## config.mk

```make
export PLATFORM = ihp-sg13g2
export DESIGN_NAME = ms_uart_tx_param
export DESIGN_NICKNAME = d
export VERILOG_FILES = /design/src/rtl/ms_uart_pkg.sv /design/src/rtl/ms_uart_sync_fifo.sv /design/src/rtl/ms_uart_tx_param.sv
export SDC_FILE = /design/constraint.sdc
export NUM_CORES = 1
export LEC_CHECK = 0
export ABC_AREA = 1
export BUFFER_PORTS_ARGS = -buffer_cell sg13g2_buf_2
export CAP_MARGIN = 15
export CORE_UTILIZATION = 34
export DETAILED_ROUTE_END_ITERATION = 16
export PLACE_DENSITY = 0.61
export SLEW_MARGIN = 30
export SYNTH_ARGS = -nofsm -noshare
export SYNTH_HDL_FRONTEND = slang
export SYNTH_HIERARCHICAL = 1
export SYNTH_SLANG_ARGS = --single-unit
export TNS_END_PERCENT = 10
```

## constraint.sdc

```tcl
create_clock -name CLK -period 4 [get_ports CLK]
set_input_delay 0.6 -clock CLK [delete_from_list [all_inputs] [get_ports CLK]]
set_output_delay 0.6 -clock CLK [all_outputs]
set_load 0.02 [all_outputs]
```

## src/rtl/ms_uart_pkg.sv

```systemverilog
// ms_uart_pkg
//   Shared types and constants for the parametrised UART transmitter.
//   - parity_e   : frame parity mode as decoded from UCR[2:1]
//   - tx_state_e : serialiser FSM states
//   - UCR_*      : bit positions inside the UCR control register
package ms_uart_pkg;

    typedef enum logic [1:0] {
        NONE = 2'd0,
        EVEN = 2'd1,
        ODD  = 2'd2
    } parity_e;

    typedef enum logic [2:0] {
        IDLE   = 3'd0,
        START  = 3'd1,
        DATA   = 3'd2,
        PARITY = 3'd3,
        STOP   = 3'd4
    } tx_state_e;

    localparam int UCR_TXEN    = 0;
    localparam int UCR_PAR_LSB = 1;
    localparam int UCR_TWOSTOP = 3;
    localparam int UCR_OVFCLR  = 7;

    // Both 00 and 11 mean "no parity".
    function automatic parity_e decode_parity(input logic [1:0] field);
        case (field)
            2'b01:   return EVEN;
            2'b10:   return ODD;
            default: return NONE;
        endcase
    endfunction

endpackage

```

## src/rtl/ms_uart_sync_fifo.sv

```systemverilog
// ms_uart_sync_fifo
//   Single-clock FIFO with show-ahead head word.
//   Ports:
//     clk, rst_n      : clock, asynchronous active-low reset
//     push, wr_data   : enqueue request and word; a push while full is only
//                       accepted when a pop happens in the same cycle
//     pop             : dequeue the head word (ignored while empty)
//     rd_data         : current head word, read straight from storage flops
//     full/empty/level: registered occupancy flags, valid after the edge
module ms_uart_sync_fifo #(
    parameter int WIDTH = 8,
    parameter int DEPTH = 16
) (
    input  logic                         clk,
    input  logic                         rst_n,
    input  logic                         push,
    input  logic [WIDTH-1:0]             wr_data,
    input  logic                         pop,
    output logic [WIDTH-1:0]             rd_data,
    output logic                         full,
    output logic                         empty,
    output logic [$clog2(DEPTH+1)-1:0]   level
);

    localparam int AW = $clog2(DEPTH);

    logic [WIDTH-1:0] mem_q [DEPTH];

    // Pointers carry one extra wrap bit so full and empty are distinguishable.
    logic [AW:0] wr_ptr_q, wr_ptr_d;
    logic [AW:0] rd_ptr_q, rd_ptr_d;
    logic [AW:0] level_q, level_d;
    logic        full_q, full_d;
    logic        empty_q, empty_d;
    logic        do_push, do_pop;

    always_comb begin
        do_pop   = pop && !empty_q;
        // A pop in the same cycle frees the slot the push writes into.
        do_push  = push && (!full_q || do_pop);
        wr_ptr_d = wr_ptr_q + (AW + 1)'(do_push);
        rd_ptr_d = rd_ptr_q + (AW + 1)'(do_pop);
        level_d  = wr_ptr_d - rd_ptr_d;
        empty_d  = (wr_ptr_d == rd_ptr_d);
        full_d   = (wr_ptr_d[AW] != rd_ptr_d[AW]) &&
                   (wr_ptr_d[AW-1:0] == rd_ptr_d[AW-1:0]);
    end

    always_ff @(posedge clk or negedge rst_n) begin
        if (!rst_n) begin
            wr_ptr_q <= '0;
            rd_ptr_q <= '0;
            level_q  <= '0;
            full_q   <= 1'b0;
            empty_q  <= 1'b1;
        end else begin
            wr_ptr_q <= wr_ptr_d;
            rd_ptr_q <= rd_ptr_d;
            level_q  <= level_d;
            full_q   <= full_d;
            empty_q  <= empty_d;
        end
    end

    always_ff @(posedge clk) begin
        if (do_push) begin
            mem_q[wr_ptr_q[AW-1:0]] <= wr_data;
        end
    end

    assign rd_data = mem_q[rd_ptr_q[AW-1:0]];
    assign full    = full_q;
    assign empty   = empty_q;
    assign level   = level_q;

endmodule

```

## src/rtl/ms_uart_tx_param.sv

```systemverilog
// ms_uart_tx_param
//   UART transmitter: TX FIFO followed by a baud-timed serialiser.
//   Ports:
//     CLK, RESETN      : clock, asynchronous active-low reset
//     TX_DIN, write_fifo : word to enqueue and single-cycle enqueue strobe
//     UBRR             : baud divisor, one bit = UBRR+1 clocks
//     UCR              : [0] tx_en, [2:1] parity, [3] two_stop, [7] ovf_clr
//     TX               : serial line, idle high
//     tx_busy          : high while a frame is on the line
//     tx_full/tx_empty/tx_level : FIFO occupancy (registered)
//     tx_overflow      : sticky, set when a write was dropped
module ms_uart_tx_param
    import ms_uart_pkg::*;
#(
    parameter int DATA_W     = 8,
    parameter int FIFO_DEPTH = 16,
    parameter int CNT_W      = $clog2(FIFO_DEPTH + 1)
) (
    input  logic              CLK,
    input  logic              RESETN,
    input  logic [DATA_W-1:0] TX_DIN,
    input  logic              write_fifo,
    input  logic [15:0]       UBRR,
    input  logic [7:0]        UCR,
    output logic              TX,
    output logic              tx_busy,
    output logic              tx_full,
    output logic              tx_empty,
    output logic              tx_overflow,
    output logic [CNT_W-1:0]  tx_level
);

    localparam int IDX_W = $clog2(DATA_W);

    tx_state_e         state_q, state_d;
    logic [15:0]       cnt_q, cnt_d;
    logic [IDX_W-1:0]  bit_idx_q, bit_idx_d;
    logic              stop2_q, stop2_d;
    logic              ovf_q, ovf_d;

    // Frame registers: snapshot of word and configuration taken at pop.
    logic [DATA_W-1:0] data_q, data_d;
    logic [15:0]       ubrr_q, ubrr_d;
    parity_e           par_q, par_d;
    logic              two_stop_q, two_stop_d;

    logic              tx_en, tick, load, pop, drop, tx_bit;
    logic [DATA_W-1:0] fifo_head;
    logic              fifo_full, fifo_empty;
    logic              unused_ucr;

    assign tx_en      = UCR[UCR_TXEN];
    assign tick       = (cnt_q == ubrr_q);
    assign unused_ucr = ^UCR[6:4];

    ms_uart_sync_fifo #(
        .WIDTH (DATA_W),
        .DEPTH (FIFO_DEPTH)
    ) u_fifo (
        .clk     (CLK),
        .rst_n   (RESETN),
        .push    (write_fifo),
        .wr_data (TX_DIN),
        .pop     (pop),
        .rd_data (fifo_head),
        .full    (fifo_full),
        .empty   (fifo_empty),
        .level   (tx_level)
    );

    always_comb begin
        state_d    = state_q;
        cnt_d      = tick ? 16'd0 : cnt_q + 16'd1;
        bit_idx_d  = bit_idx_q;
        stop2_d    = stop2_q;
        data_d     = data_q;
        ubrr_d     = ubrr_q;
        par_d      = par_q;
        two_stop_d = two_stop_q;
        load       = 1'b0;
        pop        = 1'b0;

        case (state_q)
            IDLE: begin
                cnt_d = 16'd0;
                if (tx_en && !fifo_empty) load = 1'b1;
            end
            START: begin
                if (tick) begin
                    state_d   = DATA;
                    bit_idx_d = '0;
                end
            end
            DATA: begin
                if (tick) begin
                    if (bit_idx_q == IDX_W'(DATA_W - 1)) begin
                        state_d = (par_q == NONE) ? STOP : PARITY;
                        stop2_d = 1'b0;
                    end else begin
                        bit_idx_d = bit_idx_q + 1'b1;
                    end
                end
            end
            PARITY: begin
                if (tick) state_d = STOP;
            end
            STOP: begin
                if (tick) begin
                    if (two_stop_q && !stop2_q) begin
                        stop2_d = 1'b1;
                    end else if (tx_en && !fifo_empty) begin
                        // Chain straight into the next frame, no idle gap.
                        load = 1'b1;
                    end else begin
                        state_d = IDLE;
                    end
                end
            end
            default: state_d = IDLE;
        endcase

        if (load) begin
            pop        = 1'b1;
            state_d    = START;
            cnt_d      = 16'd0;
            data_d     = fifo_head;
            ubrr_d     = UBRR;
            par_d      = decode_parity(UCR[UCR_PAR_LSB +: 2]);
            two_stop_d = UCR[UCR_TWOSTOP];
        end

        // A drop in the same cycle as ovf_clr keeps the flag set.
        drop  = write_fifo && fifo_full && !pop;
        ovf_d = drop || (ovf_q && !UCR[UCR_OVFCLR]);
    end

    always_ff @(posedge CLK or negedge RESETN) begin
        if (!RESETN) begin
            state_q   <= IDLE;
            cnt_q     <= 16'd0;
            bit_idx_q <= '0;
            stop2_q   <= 1'b0;
            ovf_q     <= 1'b0;
        end else begin
            state_q   <= state_d;
            cnt_q     <= cnt_d;
            bit_idx_q <= bit_idx_d;
            stop2_q   <= stop2_d;
            ovf_q     <= ovf_d;
        end
    end

    always_ff @(posedge CLK) begin
        data_q     <= data_d;
        ubrr_q     <= ubrr_d;
        par_q      <= par_d;
        two_stop_q <= two_stop_d;
    end

    // Line level decoded from registered state, so reset forces it high at once.
    always_comb begin
        case (state_q)
            START:   tx_bit = 1'b0;
            DATA:    tx_bit = data_q[bit_idx_q];
            PARITY:  tx_bit = (par_q == ODD) ? ~(^data_q) : (^data_q);
            default: tx_bit = 1'b1;
        endcase
    end

    assign TX          = tx_bit;
    assign tx_busy     = (state_q != IDLE);
    assign tx_full     = fifo_full;
    assign tx_empty    = fifo_empty;
    assign tx_overflow = ovf_q;

endmodule

```

After elaboration in Yosys (flattened, before gate mapping) --
Memory sizes are Yosys's and may differ from the RTL's. A register that Yosys moved wholly into a read port is not among the register bits. Cells that the tools add are included.
Word-level totals: output and inout port bits 10, RAM bits 128, memories 1, register bits after elaboration 60, input bits 35, logic and storage cells 105
Memories:
- u_fifo.mem_q | depth 16, width 8, read ports 1, clocked after Yosys merged registers in 1, write ports 1, line ms_uart_sync_fifo.sv:27 | logic [WIDTH-1:0] mem_q [DEPTH];
Operators by class: order comparisons 1, equality and inequality tests 26, add/subtract/negate cells 5, bitwise gates (word level) 1, reductions and logical operators 24, multiplexer cells 34
Operators with widths (number):
- 2-to-1 mux 16 bit | 3
- 2-to-1 mux 3 bit | 12
- != test 3 bit, second input constant | 7
- adder 16 x 1 -> 16 bit, second input constant | 1
- equality test 16 bit | 1
- case mux 3 bit (5 select lines) | 1
- != test 2 bit, second input constant | 7
- 2-to-1 mux 1 bit | 12
- adder 5 x 1 -> 5 bit | 2
- logical AND 1 bit | 8
- AND reduction 8 bit | 1
- XOR reduction 8 bit | 1
- equality test 3 x 2 -> 1 bit, second input constant | 2
- equality test 3 bit, second input constant | 2
- case mux 3 bit (2 select lines) | 1
- equality test 5 bit | 1
- logical NOT 1 bit | 5
- AND reduction 5 bit | 1
- subtractor 5 bit | 1
- equality test 2 bit, second input constant | 2
- equality test 4 bit | 1
- < comparator 3 x 4 -> 1 bit, second input constant | 1
- case mux 1 bit (2 select lines) | 2
- case mux 2 bit (2 select lines) | 1
- other kinds (13) | 15

Longest topological paths before layout --
Gate-level depths: netlist of the first run.
word-level depth 13, gate-level depth with buffers 20, depth with buffers taken out 18

Hierarchy --
Netlist of the first run, hierarchy kept.
Modules (own cells, without submodules):
- ms_uart_sync_fifo | sequential area each 7103.4 um^2, cells each 798, area an instance 12521.0 um^2, instances 1
- ms_uart_tx_param | sequential area each 2498.4 um^2, cells each 275, area an instance 4650.2 um^2, instances 1

Least setup slack after synthesis of the first run --
Ideal clock, no wire load.
kind input to register, from input port UCR[0], to register u_fifo.empty_q (netlist: u_fifo/empty), setup time 0.120 ns, arrival time 2.013 ns, path buffers 3, cell stages on the path 15, slack 1.867 ns, cells stage by stage nand2b_1 > nor3_1 > nor2b_1 > buf_2 > buf_2 > nand2_2 > nand2_2 > nand4_1 > inv_2 > nand2_1 > buf_4 > nand3_1 > nor2b_2 > nand3_1 > nand2b_1
Between the ends: longest elaborated chain between the ends 11, elaborated cells on any way between the ends 12, classes of those cells add/sub (2); eq/ne (1); mux (5); reduce/logical (4)
Ends and longest elaborated chain:
- from (decl) | line ms_uart_tx_param.sv:24 | input logic [7:0] UCR,
- logical AND 1 bit * | line ms_uart_tx_param.sv:86, ms_uart_tx_param.sv:111
- 2-to-1 mux 1 bit * | line ms_uart_tx_param.sv:86, ms_uart_tx_param.sv:111
- 2-to-1 mux 1 bit | line ms_uart_tx_param.sv:109 | if (two_stop_q && !stop2_q) begin
- 2-to-1 mux 1 bit | line ms_uart_tx_param.sv:108 | if (tick) begin
- case mux 1 bit (2 select lines) * | line ms_uart_tx_param.sv:83 | case (state_q)
- named net load | line ms_uart_tx_param.sv:47 | logic tx_en, tick, load, pop, drop, tx_bit;
- 2-to-1 mux 1 bit * | line ms_uart_tx_param.sv:122 | if (load) begin
- logical AND 1 bit * | line ms_uart_sync_fifo.sv:38 | do_pop = pop && !empty_q;
- logical OR 1 bit | line ms_uart_sync_fifo.sv:40 | do_push = push && (!full_q || do_pop);
- logical AND 1 bit | line ms_uart_sync_fifo.sv:40
- adder 5 x 1 -> 5 bit | line ms_uart_sync_fifo.sv:41 | wr_ptr_d = wr_ptr_q + (AW + 1)'(do_push);
- equality test 5 bit * | line ms_uart_sync_fifo.sv:44 | empty_d = (wr_ptr_d == rd_ptr_d);
- to (signal assigned) | line ms_uart_sync_fifo.sv:61 | empty_q <= empty_d;
- to (decl) | line ms_uart_sync_fifo.sv:34 | logic empty_q, empty_d;
Mark *: on every way through the listed nets, which the timed path passes. The rest lies on a longest branch. A chain may end at the register's enable or synchronous reset.

Final worst setup path of the first run --
from register cnt_q[3], to register u_fifo.level_q[4] (netlist: u_fifo/level[4])
Between the ends: longest elaborated chain between the ends 9, elaborated cells on any way between the ends 10, classes of those cells add/sub (3); eq/ne (1); mux (3); reduce/logical (3)
Ends and longest elaborated chain:
- from (decl) | line ms_uart_tx_param.sv:36 | logic [15:0] cnt_q, cnt_d;
- from (signal assigned) | line ms_uart_tx_param.sv:146 | cnt_q <= cnt_d;
- equality test 16 bit * | line ms_uart_tx_param.sv:53 | assign tick = (cnt_q == ubrr_q);
- 2-to-1 mux 1 bit * | line ms_uart_tx_param.sv:108
- case mux 1 bit (2 select lines) * | line ms_uart_tx_param.sv:83
- 2-to-1 mux 1 bit * | line ms_uart_tx_param.sv:122
- logical AND 1 bit * | line ms_uart_sync_fifo.sv:38
- logical OR 1 bit | line ms_uart_sync_fifo.sv:40
- logical AND 1 bit | line ms_uart_sync_fifo.sv:40
- adder 5 x 1 -> 5 bit | line ms_uart_sync_fifo.sv:41
- subtractor 5 bit * | line ms_uart_sync_fifo.sv:43 | level_d = wr_ptr_d - rd_ptr_d;
- named net u_fifo.level_d[4] | line ms_uart_sync_fifo.sv:32 | logic [AW:0] level_q, level_d;
- to (signal assigned) | line ms_uart_sync_fifo.sv:59 | level_q <= level_d;
- to (decl) | line ms_uart_sync_fifo.sv:32
Marked as above.

==> results.tsv, run 1 <==
stage	metric	value	unit
floorplan	die width	260	microns
clocking	Clock Sink Count	196	
sta	pins over their fanout limit	1	
logic_synthesis	flops & latches, synth	196	
clocking	Resized Gates After CTS	0	
floorplan	I/O pin cnt	45	
cells_and_area	most common cell after layout, fill and taps aside	nand2_1	
grt	Total Routing Usage GR	6.01	%
routing	WL per Instance	22.1	microns
clocking	worst skew pair latency	0.38	ns
grt	vias in the first global route	7828	
grt	largest net degree at the start of global routing	17	
routing	First-pass DRT Iterations	4	
cells_and_area	nets	1394	
setup_path	Crit. End Element	register	
sta	Hold Fails Final Rpt	0	
place	GP Congestion	0.480	
routing	routed vias/inst	5.53	
setup_path	top fanout value on the critical path	8	
power_and_ir_drop	Sw Ratio	26.6	%
cells_and_area	Area Overhead vs Synth	18.9	%
logic_synthesis	Netlist cell types	31	
grt	GRT overflow	0	
logic_synthesis	sequential share of the synthesized area	55.9	%
clocking	H-tree depth reported by CTS	5	
routing	initial DRC count	244	
routing	DRC Markers	0	
power_and_ir_drop	P_int	5.83	mW
place	DP HPWL	23100	microns
clocking	Num CTS Buffers	49	
floorplan	Core ar.	0.0500	sq mm
power_and_ir_drop	Overall Power	7.95	mW
power_and_ir_drop	Combinational Power Share	25.6	%
logic_synthesis	area of the mapped netlist	0.0172	sq mm
cells_and_area	Final Non-Filler Cells	1361	
routing	final wirelength	30000	microns
power_and_ir_drop	clock share of power	22.5	%
floorplan	n_taps	0	
sta	# setup viols final	0	
routing	Final ANT Viol Nets	0	
clocking	clk buf depth	3	
sta	Hold WS	0.284	ns
setup_path	crit-path max cell delay	0.33	ns
place	I/O Buffers	41	
sta	final clock skew	0.00801	ns
sta	period utilisation layout	63.4	%
clocking	CTS tree	done	
place	DP Area	0.0189	sq mm
power_and_ir_drop	sw power	2.12	mW
setup_path	Critical Path AT	2.78	ns
power_and_ir_drop	P per Cell Area	389	mW/mm^2
setup_path	Worst setup SP type	register	
floorplan	row cnt	59	
flow_run	Max Cap Viol	0	
setup_path	CP Cell Sequence	xnor2_1 -> nand4_1 -> nor4_1 -> nor2_1 -> nor2b_1 -> buf_1 -> nand3_1 -> nor2_2 -> xnor2_1 -> xnor2_1 -> nand2_2 -> nand2_1 -> nand2_1 -> nand2_1 -> nand2_1	
setup_path	Worst Path Buf+Inv	1	
worst_hold_path	Worst Hold Class	reg2reg	
cells_and_area	# diodes	0	
sta	setup tns final	0	ns
logic_synthesis	Syn Inst Count	1073	
sta	actual slew at the worst max-slew pin	0.317	ns
sta	RSZ-0062 raised after global routing	no	
setup_path	Worst Path Required	4.25	ns
setup_path	critical path's slowest cell	nor4_1	
clocking	Setup Buffers After CTS	0	
sta	Highest Clock Rate	395	MHz
sta	Tmin final	2.53	ns
grt	antenna violations before repair	0	
run_status	violated checks	fanout limit	
power_and_ir_drop	part of the power in registers	51.9	%
logic_synthesis	syn_area_per_cell	16.0	sq um
place	dpl cells	1308	
logic_synthesis	Synthesis Warnings	4	
cells_and_area	most frequent cells in the layout	nand2_1 (225), dfrbpq_1 (196), o21ai_1 (186)	
run_status	status	complete, but fails checks	
floorplan	Initial Util	34.3	%
sta	max-slew violation count	0	
power_and_ir_drop	Pleak	1940	nW
setup_path	CP delay by family, top	simple AND/OR/NAND/NOR gates	
clocking	Reg clk slew, reported paths	0.03	ns
cells_and_area	final instance area	0.0204	sq mm
routing	Vias	7521	
grt	first-pass GRT wire length	48800	microns
setup_path	Top cell by count, worst path	nand2_1	
sta	Worst slew margin	87.4	%
clocking	hold_buf cts	0	
floorplan	Die Footprint	0.0675	sq mm
power_and_ir_drop	maximum VDD drop	0.0101	V
floorplan	Chip Height	260	microns
clocking	Root Driver	buf_8	
setup_path	crit path kind	reg2reg	
cells_and_area	share of cells above drive strength 1	8.52	%
-- metrics by stage --
stage / util [%] / setup WS, ns
final: 40.8 / 1.47
after floorplan: - / 1.87
after global routing: 40.8 / 1.18
after global placement: 37.8 / 1.45
after CTS: 40.8 / 1.41
after detailed placement: 37.8 / 1.41
-- power by group through the flow --
stage / Clock (mW) / Sequential [mW] / Combinational, mW
4_1_cts: 1.82 / 4.13 / 2.05
6_report: 1.79 / 4.12 / 2.04
3_5_place_dp: 0 / 4.15 / 2.04
5_1_grt: 1.90 / 4.19 / 2.33
2_1_floorplan: 0 / 4.07 / 1.52
3_3_place_gp: 0 / 4.14 / 2.00
-- kinds of logic (layout without fill, tap and decap cells) --
| group | after synthesis | after routing | synth area share (%) |
|---|---|---|---|
| AO/OA/AOI/OAI | 249 | 249 | 13.3 |
| buffers and inverters | 156 | 291 | 5.97 |
| multiplexers | 19 | 19 | 2.01 |
| other | 2 | 155 | 0.0845 |
| AND/OR/NAND/NOR | 418 | 418 | 19.9 |
| flip-flops | 196 | 196 | 55.9 |
| XOR/XNOR | 33 | 33 | 2.79 |
-- cell type report --
class	instances	area [sq um]
Fill cell	3137	29600
Sequential cell	196	9600
Multi-Input combinational cell	719	6530
Clock buffer	49	1500
Tie cell	155	1120
Timing Repair Buffer	139	1080
Inverter	99	548
Clock inverter	4	21.8
-- final timing paths --
check	from	slack, ns	endpoint	cells past startpoint
setup / recovery	cnt_q[3]	1.47	u_fifo/level[4]	15
hold / removal	u_fifo/mem_q[10][7]	0.28	u_fifo/mem_q[10][7]	2
setup reg to reg	cnt_q[3]	1.47	u_fifo/level[4]	15
hold reg to reg	u_fifo/mem_q[10][7]	0.28	u_fifo/mem_q[10][7]	2
max in group asynchronous	RESETN	3.06	cnt_q[5]	3
min in group asynchronous	RESETN	0.45	u_fifo/empty	1
-- synthesized netlist by cell type, drive strengths merged --
library cell	instances	area share, %
nor2	34	1.5
inv	99	3.2
nor3	17	1.0
nand3	78	4.1
o21ai	186	9.8
and2	6	0.32
a22oi	8	0.51
nor2b	8	0.49
nand2b	25	1.4
buf	57	2.8
nand3b	2	0.15
dfrbpq	196	56
nand2	235	10
nor4	1	0.063
xor2	5	0.42
xnor2	28	2.4
mux2	19	2.0
a21o	2	0.15
tiehi	2	0.085
nand4	12	0.76
a21oi	53	2.8
-- worst register-to-register path: cells and delay by family, from the launching register on --
kind | cells | stage delay [ns]
and+or+nand+nor | 11 | 1.51
xor gates and xnor gates | 3 | 0.50
DFF | 1 | 0.22
buffers and inverters | 1 | 0.21
-- routing by layer --
metal / wire length, microns / GRT usage (%)
Metal4: 509 / 0
Metal5: 0 / 0
Metal2: 16000 / 14.7
Metal3: 13500 / 9.85
-- flip-flops by register name, indices dropped and copies added (netlist names) --
signal           count
stop2_q              1
two_stop_q           1
u_fifo/empty         1
par_q                2
data_q               8
u_fifo/full          1
bit_idx_q            3
tx_overflow          1
state_q              3
cnt_q               16
u_fifo/rd_ptr_q      5
u_fifo/mem_q       128
u_fifo/wr_ptr_q      5
u_fifo/level         5
ubrr_q              16
No activity file was read; power rests on OpenSTA's default activity.
==> run 2, diff against run 1 <==
==> constraint.sdc (replaced) <==
create_clock -name CLK -period 2.35 [get_ports CLK]
set_input_delay 0.3525 -clock CLK [delete_from_list [all_inputs] [get_ports CLK]]
set_output_delay 0.3525 -clock CLK [all_outputs]
set_load 0.02 [all_outputs]
==> run 2 against run 1 <==
The run still ends with fanout limit unresolved. Clock power up 70%. Fmax up 24%. Utilization up 0.11 points. Clock-buffer cell count unchanged. Final area up 0.27%. Register-to-register slack worse by 1.2 ns. Die area unchanged. Combinational power up 71%. Sequential cell count unchanged. Largest cell class unchanged. Highest routed layer unchanged.
==> results.tsv, run 2 (synthesized netlist as in run 1, its figures left out) <==
stage	metric	value	unit	change
clocking	Setup Buffers After CTS	0		unchanged
power_and_ir_drop	clock share of power	22.4	%	about the same
grt	first-pass GRT wire length	49100	microns	+0.60%
power_and_ir_drop	Pleak	1950	nW	+0.19%
sta	setup tns final	0	ns	unchanged
setup_path	top fanout value on the critical path	8		unchanged
sta	Hold Fails Final Rpt	0		unchanged
worst_hold_path	Worst Hold End	tx_overflow		
setup_path	Crit. End Element	register		
sta	pins over their fanout limit	1		unchanged
sta	max-slew violation count	0		unchanged
sta	RSZ-0062 raised after global routing	no		
routing	Vias	7557		+0.48%
floorplan	Core ar.	0.0500	sq mm	unchanged
setup_path	reg2reg end	ubrr_q[0]		
clocking	Reg clk slew, reported paths	0.03	ns	about the same
routing	DRC Markers	0		unchanged
setup_path	CP delay by family, top	buffers and inverters		
run_status	status	complete, but fails checks		
setup_path	Critical Path AT	2.31	ns	-0.47 ns
clocking	Root Driver	buf_8		
worst_hold_path	Worst Hold Depth	2		unchanged
sta	Hold WS	0.120	ns	-0.164 ns
cells_and_area	# diodes	0		unchanged
sta	period utilisation layout	87.1	%	+24 points
floorplan	Initial Util	34.3	%	unchanged
clocking	worst skew pair latency	0.38	ns	about the same
cells_and_area	Filler Cells Inserted	3093		-1.4%
grt	largest net degree at the start of global routing	17		unchanged
floorplan	Chip Height	260	microns	unchanged
setup_path	crit path kind	reg2reg		
worst_hold_path	Hold Crit Start	UCR[7]		
worst_hold_path	Worst Hold Class	in2reg		
cells_and_area	most common cell after layout, fill and taps aside	nand2_1		
cells_and_area	final instance area	0.0205	sq mm	+0.27%
cells_and_area	Area Overhead vs Synth	19.2	%	
floorplan	n_taps	0		unchanged
clocking	Resized Gates After CTS	0		unchanged
floorplan	I/O pin cnt	45		unchanged
floorplan	Die Footprint	0.0675	sq mm	unchanged
setup_path	Worst setup SP type	register		
clocking	Num CTS Buffers	49		unchanged
grt	Total Routing Usage GR	6.10	%	+0.091 points
power_and_ir_drop	part of the power in registers	51.9	%	about the same
setup_path	Top cell by count, worst path	buf_1		
routing	routed vias/inst	5.54		+0.18%
setup_path	R2R depth	12		-3
run_status	violated checks	fanout limit		
sta	Tmin final	2.05	ns	-0.488 ns
clocking	H-tree depth reported by CTS	5		unchanged
power_and_ir_drop	maximum VDD drop	0.0621	V	+510%
flow_run	Max Cap Viol	0		unchanged
setup_path	Crit Reg-Reg Startpoint	cnt_q[9]		
floorplan	die width	260	microns	unchanged
routing	WL per Instance	22.5	microns	+2.1%
clocking	clk buf depth	3		unchanged
setup_path	Worst Path Required	2.61	ns	-1.64 ns
routing	Final ANT Viol Nets	0		unchanged
cells_and_area	max FFs per register	128		unchanged
setup_path	worst reg-to-reg setup slack	0.30	ns	-1.16 ns
cells_and_area	nets	1398		+0.29%
clocking	CTS tree	done		
routing	initial DRC count	370		+52%
setup_path	critical path's slowest cell	buf_1		
power_and_ir_drop	P per Cell Area	662	mW/mm^2	+70%
place	DP Area	0.0189	sq mm	+0.18%
setup_path	Worst Path Buf+Inv	6		+5
sta	# setup viols final	0		unchanged
grt	antenna violations before repair	0		unchanged
sta	final clock skew	0.0165	ns	+0.00849 ns
sta	Worst slew margin	85.7	%	-1.7 points
power_and_ir_drop	Sw Ratio	26.7	%	+0.11 points
clocking	hold_buf cts	0		unchanged
cells_and_area	share of cells above drive strength 1	9.16	%	+0.63 points
power_and_ir_drop	sw power	3.62	mW	+71%
place	GP Congestion	0.477		-0.62%
place	I/O Buffers	41		unchanged
power_and_ir_drop	P_int	9.93	mW	+70%
grt	vias in the first global route	7880		+0.66%
setup_path	Critical Path Source	cnt_q[9]		
floorplan	row cnt	59		unchanged
grt	GRT overflow	0		unchanged
clocking	Clock Sink Count	196		unchanged
sta	actual slew at the worst max-slew pin	0.360	ns	+0.0431 ns
routing	final wirelength	30700	microns	+2.4%
cells_and_area	most frequent cells in the layout	nand2_1 (221), dfrbpq_1 (196), o21ai_1 (186)		
setup_path	CP Cell Sequence	inv_1 -> a22oi_1 -> nand4_1 -> nor4_1 -> buf_1 -> nor2_1 -> nor2b_2 -> buf_1 -> buf_1 -> buf_1 -> buf_1 -> mux2_1		
power_and_ir_drop	Combinational Power Share	25.6	%	about the same
sta	Highest Clock Rate	489	MHz	+24%
routing	First-pass DRT Iterations	4		unchanged
setup_path	crit-path max cell delay	0.26	ns	-0.07 ns
place	DP HPWL	23700	microns	+2.6%
-- run 2: changes by cell type in the layout (fill, tap and decap cells not counted) --
cell	change
nand2_1	-4
nor2b_1	-1
buf_2	+4
nor2b_2	+1
nand2_2	+4
-- run 2: per-stage QoR --
| stage | utilization (%) | std cells | setup slack (ns) | total power, mW |
|---|---|---|---|---|
| after floorplan | - | 1226 | 0.345 | 9.51 |
| after global placement | 37.9 | 1312 | 0.192 | 10.5 |
| after detailed placement | 37.9 | 1312 | 0.150 | 10.6 |
| after CTS | 40.9 | 1365 | 0.139 | 13.6 |
| after global routing | 40.9 | 1365 | 0.0499 | 14.3 |
| final | 40.9 | 1365 | 0.303 | 13.6 |
-- run 2: routing by layer --
| metal | global-route usage (%) | up-vias | wire length (microns) |
|---|---|---|---|
| Metal1 | - | 4121 | - |
| Metal2 | 14.9 | 3361 | 16400 |
| Metal3 | 10.0 | 75 | 13700 |
| Metal4 | 0 | 0 | 646 |
| Metal5 | 0 | - | 0 |
-- run 2: worst max path at each step --
stage                         endpoint  depth (start not counted)
detailed placement        u_fifo/empty                         15
floorplan                 u_fifo/empty                         17
global route        u_fifo/mem_q[0][2]                         14
CTS                 u_fifo/mem_q[8][2]                         13
global placement          u_fifo/empty                         16
finish                       ubrr_q[0]                         12
-- run 2: layout make-up --
| cell class | count | area [sq um] | area share, % |
|---|---|---|---|
| clock buffer | 49 | 1500 | 7.35 |
| clock inverter | 4 | 21.8 | 0.106 |
| inverter | 99 | 548 | 2.68 |
| multi-input combinational | 719 | 6550 | 32.0 |
| sequential | 196 | 9600 | 46.9 |
| tie | 155 | 1120 | 5.50 |
| timing repair buffer | 143 | 1120 | 5.47 |
-- run 2: power by group through the flow --
stage	clock network [mW]	logic, mW	registers [mW]
floorplan	0	2.59	6.93
global placement	0	3.41	7.06
detailed placement	0	3.48	7.08
CTS	3.08	3.51	7.05
global route	3.23	3.96	7.15
finish	3.04	3.48	7.04
==> run 3, diff against run 2 <==
--- a/config.mk
+++ b/config.mk
@@ -14,6 +14,5 @@
 export SLEW_MARGIN = 30
 export SYNTH_ARGS = -nofsm -noshare
 export SYNTH_HDL_FRONTEND = slang
-export SYNTH_HIERARCHICAL = 1
 export SYNTH_SLANG_ARGS = --single-unit
 export TNS_END_PERCENT = 10
==> run 3 against run 2 <==
The flow still finishes with violations (fanout limit). Clock power increased by 1%. Setup slack improved by 0.027 ns. Clock-buffer cell count stayed put. Worst hold slack improved by 0.036 ns. Via count increased by 0.79%. Power is 1.7% higher. Routed wire length grew 2.1%. Register-to-register slack improved by 0.03 ns. Critical path type unchanged. Critical endpoint is now u_fifo.mem_q[4][5]. Largest power group unchanged.
==> results.tsv, run 3 <==
stage	metric	value	unit	change
place	DP Area	0.0189	sq mm	-0.36%
power_and_ir_drop	maximum VDD drop	0.0112	V	-82%
setup_path	CP delay by family, top	simple AND/OR/NAND/NOR gates		
cells_and_area	sequential cell area	0.00960	sq mm	unchanged
setup_path	Worst Path Buf+Inv	2		-4
cells_and_area	most frequent cells in the layout	dfrbpq_1 (196), nand2_1 (195), o21ai_1 (175)		
floorplan	Chip Height	260	microns	about the same
routing	Vias	7617		+0.79%
clocking	clk buf depth	3		unchanged
clocking	Setup Buffers After CTS	0		unchanged
logic_synthesis	Synthesis Warnings	1		-3
grt	antenna violations before repair	0		unchanged
logic_synthesis	flops & latches, synth	196		unchanged
sta	setup tns final	0	ns	unchanged
setup_path	top fanout value on the critical path	8		unchanged
floorplan	n_taps	0		unchanged
logic_synthesis	Netlist cell types	30		-3.2%
setup_path	CP Cell Sequence	xor2_1 -> nor2_1 -> nand2_1 -> nor2_1 -> nand2_2 -> nand2_2 -> nand2_2 -> a21oi_1 -> buf_1 -> nand3_1 -> buf_4 -> o21ai_1		
floorplan	I/O pin cnt	45		unchanged
power_and_ir_drop	Overall Power	13.8	mW	+1.7%
setup_path	Critical Path Source	cnt_q[2]		
floorplan	row cnt	59		unchanged
clocking	Num CTS Buffers	49		unchanged
place	GP Congestion	0.484		+1.3%
grt	GRT overflow	0		unchanged
grt	Total Routing Usage GR	6.22	%	+0.12 points
power_and_ir_drop	Pleak	1940	nW	-0.29%
setup_path	reg2reg end	u_fifo.mem_q[4][5]		
power_and_ir_drop	sw power	3.76	mW	+3.7%
routing	final wirelength	31400	microns	+2.1%
setup_path	worst reg-to-reg setup slack	0.33	ns	+0.03 ns
grt	busiest layer in global routing	Metal2		
logic_synthesis	area leader, netlist	dfrbpq_1		
sta	final clock skew	0.0157	ns	-0.000763 ns
cells_and_area	Filler Cells Inserted	3138		+1.5%
clocking	hold_buf cts	0		unchanged
cells_and_area	share of cells above drive strength 1	8.79	%	-0.37 points
run_status	status	complete, but fails checks		
routing	initial DRC count	364		-1.6%
routing	Final ANT Viol Nets	0		unchanged
sta	Highest Clock Rate	495	MHz	+1.3%
routing	First-pass DRT Iterations	4		unchanged
logic_synthesis	top cell type's share of synthesized area	55.9	%	about the same
setup_path	Worst Path Required	2.59	ns	-0.02 ns
clocking	Clock Sink Count	196		unchanged
logic_synthesis	largest family of logic cells by synthesized area	simple AND/OR/NAND/NOR gates		
setup_path	R2R depth	12		unchanged
sta	Worst slew margin	84.7	%	-0.95 points
run_status	violated checks	fanout limit		
grt	GR Util Metal3	10.4	%	+0.37 points
sta	Hold Fails Final Rpt	0		unchanged
sta	period utilisation layout	85.9	%	-1.2 points
place	dpl cells	1290		-1.7%
power_and_ir_drop	P per Cell Area	676	mW/mm^2	+2.1%
cells_and_area	Area Overhead vs Synth	18.7	%	
cells_and_area	# diodes	0		unchanged
logic_synthesis	area of the mapped netlist	0.0172	sq mm	about the same
clocking	H-tree depth reported by CTS	5		unchanged
sta	RSZ-0062 raised after global routing	no		
setup_path	Top cell by count, worst path	nand2_2		
logic_synthesis	top post-synthesis cells by count	dfrbpq_1 (196), nand2_1 (195), o21ai_1 (175)		
logic_synthesis	Syn Inst Count	1062		-1.0%
logic_synthesis	most common cell in the synthesized netlist	dfrbpq_1		
logic_synthesis	sequential share of the synthesized area	55.9	%	about the same
clocking	Root Driver	buf_8		
sta	# setup viols final	0		unchanged
cells_and_area	max FFs per register	128		unchanged
sta	Hold WS	0.156	ns	+0.0361 ns
clocking	worst skew pair latency	0.38	ns	about the same
routing	routed vias/inst	5.67		+2.4%
grt	Metal4 GRT Util	0	%	unchanged
logic_synthesis	post-synthesis simple-gate area fraction	19.9	%	-0.034 points
routing	WL per Instance	23.4	microns	+3.8%
cells_and_area	Final Non-Filler Cells	1343		-1.6%
cells_and_area	nets	1376		-1.6%
logic_synthesis	syn_area_per_cell	16.2	sq um	+0.99%
logic_synthesis	leading post-synthesis cells by cell area	dfrbpq_1 (56%), o21ai_1 (9.2%), nand2_1 (8.2%), nand3_1 (4.0%), nand2b_1 (3.0%)		
clocking	Resized Gates After CTS	0		unchanged
worst_hold_path	Worst Hold Depth	3		+1
setup_path	crit path kind	reg2reg		
sta	max-slew violation count	0		unchanged
setup_path	Critical Path AT	2.26	ns	-0.05 ns
floorplan	Core ar.	0.0500	sq mm	unchanged
routing	DRC Markers	0		unchanged
logic_synthesis	Compound-Gate Fraction of Synth Area	13.3	%	+0.017 points
sta	pins over their fanout limit	1		unchanged
grt	vias in the first global route	7930		+0.63%
sta	actual slew at the worst max-slew pin	0.383	ns	+0.0238 ns
grt	largest net degree at the start of global routing	17		unchanged
power_and_ir_drop	clock share of power	22.3	%	about the same
logic_synthesis	ys flop type	dfrbpq_1		
sta	Tmin final	2.02	ns	-0.0271 ns
worst_hold_path	Worst Hold End	par_q[1]		
cells_and_area	most common cell after layout, fill and taps aside	dfrbpq_1		
setup_path	crit-path max cell delay	0.37	ns	+0.11 ns
place	I/O Buffers	41		unchanged
setup_path	Worst setup SP type	register		
place	DP HPWL	23700	microns	about the same
power_and_ir_drop	Combinational Power Share	26.5	%	+0.9 points
power_and_ir_drop	part of the power in registers	51.2	%	-0.7 points
setup_path	Crit. End Element	register		
cells_and_area	final instance area	0.0204	sq mm	-0.43%
setup_path	critical path's slowest cell	nand3_1		
clocking	Reg clk slew, reported paths	0.03	ns	about the same
setup_path	Crit Reg-Reg Startpoint	cnt_q[2]		
sta	final worst setup slack	0.330	ns	+0.0271 ns
logic_synthesis	XOR/XNOR Fraction of Synth Area	3.04	%	+0.25 points
worst_hold_path	Worst Hold Class	in2reg		
power_and_ir_drop	Sw Ratio	27.3	%	+0.52 points
floorplan	die width	260	microns	about the same
place	DP Worst Slack	0.381	ns	+0.232 ns
worst_hold_path	Hold Crit Start	UCR[2]		
floorplan	Initial Util	34.3	%	about the same
cells_and_area	fin util	40.8	%	-0.17 points
grt	first-pass GRT wire length	50600	microns	+2.9%
floorplan	Die Footprint	0.0674	sq mm	about the same
grt	GR Metal2 Demand/Resource	14.9	%	+0.064 points
cells_and_area	area of the multi-input gates	0.00655	sq mm	about the same
flow_run	Max Cap Viol	0		unchanged
clocking	CTS tree	done		
power_and_ir_drop	P_int	10.0	mW	+0.98%
logic_synthesis	multiplexer share of the synthesized area	1.90	%	-0.10 points
## run 3: cell types whose count changed after synthesis, sizes merged, moves of 13 or more
cell | previous run | this run
buf | 57 | 72
inv | 99 | 76
nand2 | 235 | 205
nand2b | 25 | 57
nor2 | 34 | 47
xor2 | 5 | 19
## run 3: final cells by class
type / instances / share of cell area [%]
Tie cell: 155 / 5.52
Inverter: 76 / 2.13
Clock inverter: 4 / 0.107
Timing Repair Buffer: 146 / 5.62
Sequential cell: 196 / 47.1
Clock buffer: 49 / 7.38
Multi-Input combinational cell: 717 / 32.1
## run 3: logic make-up (layout without fill, tap and decap cells)
| family | Yosys count | in the layout |
|---|---|---|
| and+or+nand+nor | 418 | 418 |
| xor gates and xnor gates | 36 | 36 |
| AOI/OAI and AO/OA | 245 | 245 |
| buffers and inverters | 148 | 275 |
| muxes | 18 | 18 |
| DFF | 196 | 196 |
| other | 1 | 155 |
## run 3: worst max path at each step
stage	endpoint	slack [ns]	depth (start not counted)
CTS	u_fifo.mem_q[4][2]	0.35	12
detailed placement	u_fifo.mem_q[4][5]	0.38	12
floorplan	u_fifo.level[4]	0.71	17
finish	u_fifo.mem_q[4][5]	0.33	12
global placement	u_fifo.mem_q[4][5]	0.38	12
global route	u_fifo.mem_q[4][2]	0.18	12
## run 3: metal layers
layer	wire length, microns	share of wire, %
Metal4	508	1.6
Metal3	14300	46
Metal2	16600	53
Metal5	0	0
## run 3: power groups by stage
stage | sequential [mW] | clock, mW | combinational [mW]
after floorplan | 6.92 | 0 | 2.73
after global placement | 7.07 | 0 | 3.58
after detailed placement | 7.10 | 0 | 3.64
after CTS | 7.06 | 3.11 | 3.66
after global routing | 7.17 | 3.26 | 4.13
final | 7.05 | 3.08 | 3.65
## run 3: tightest hold or removal path, stage by stage
cell and delay (ns):
buf_2 0.06, nand3b_1 0.04, o21ai_1 0.04
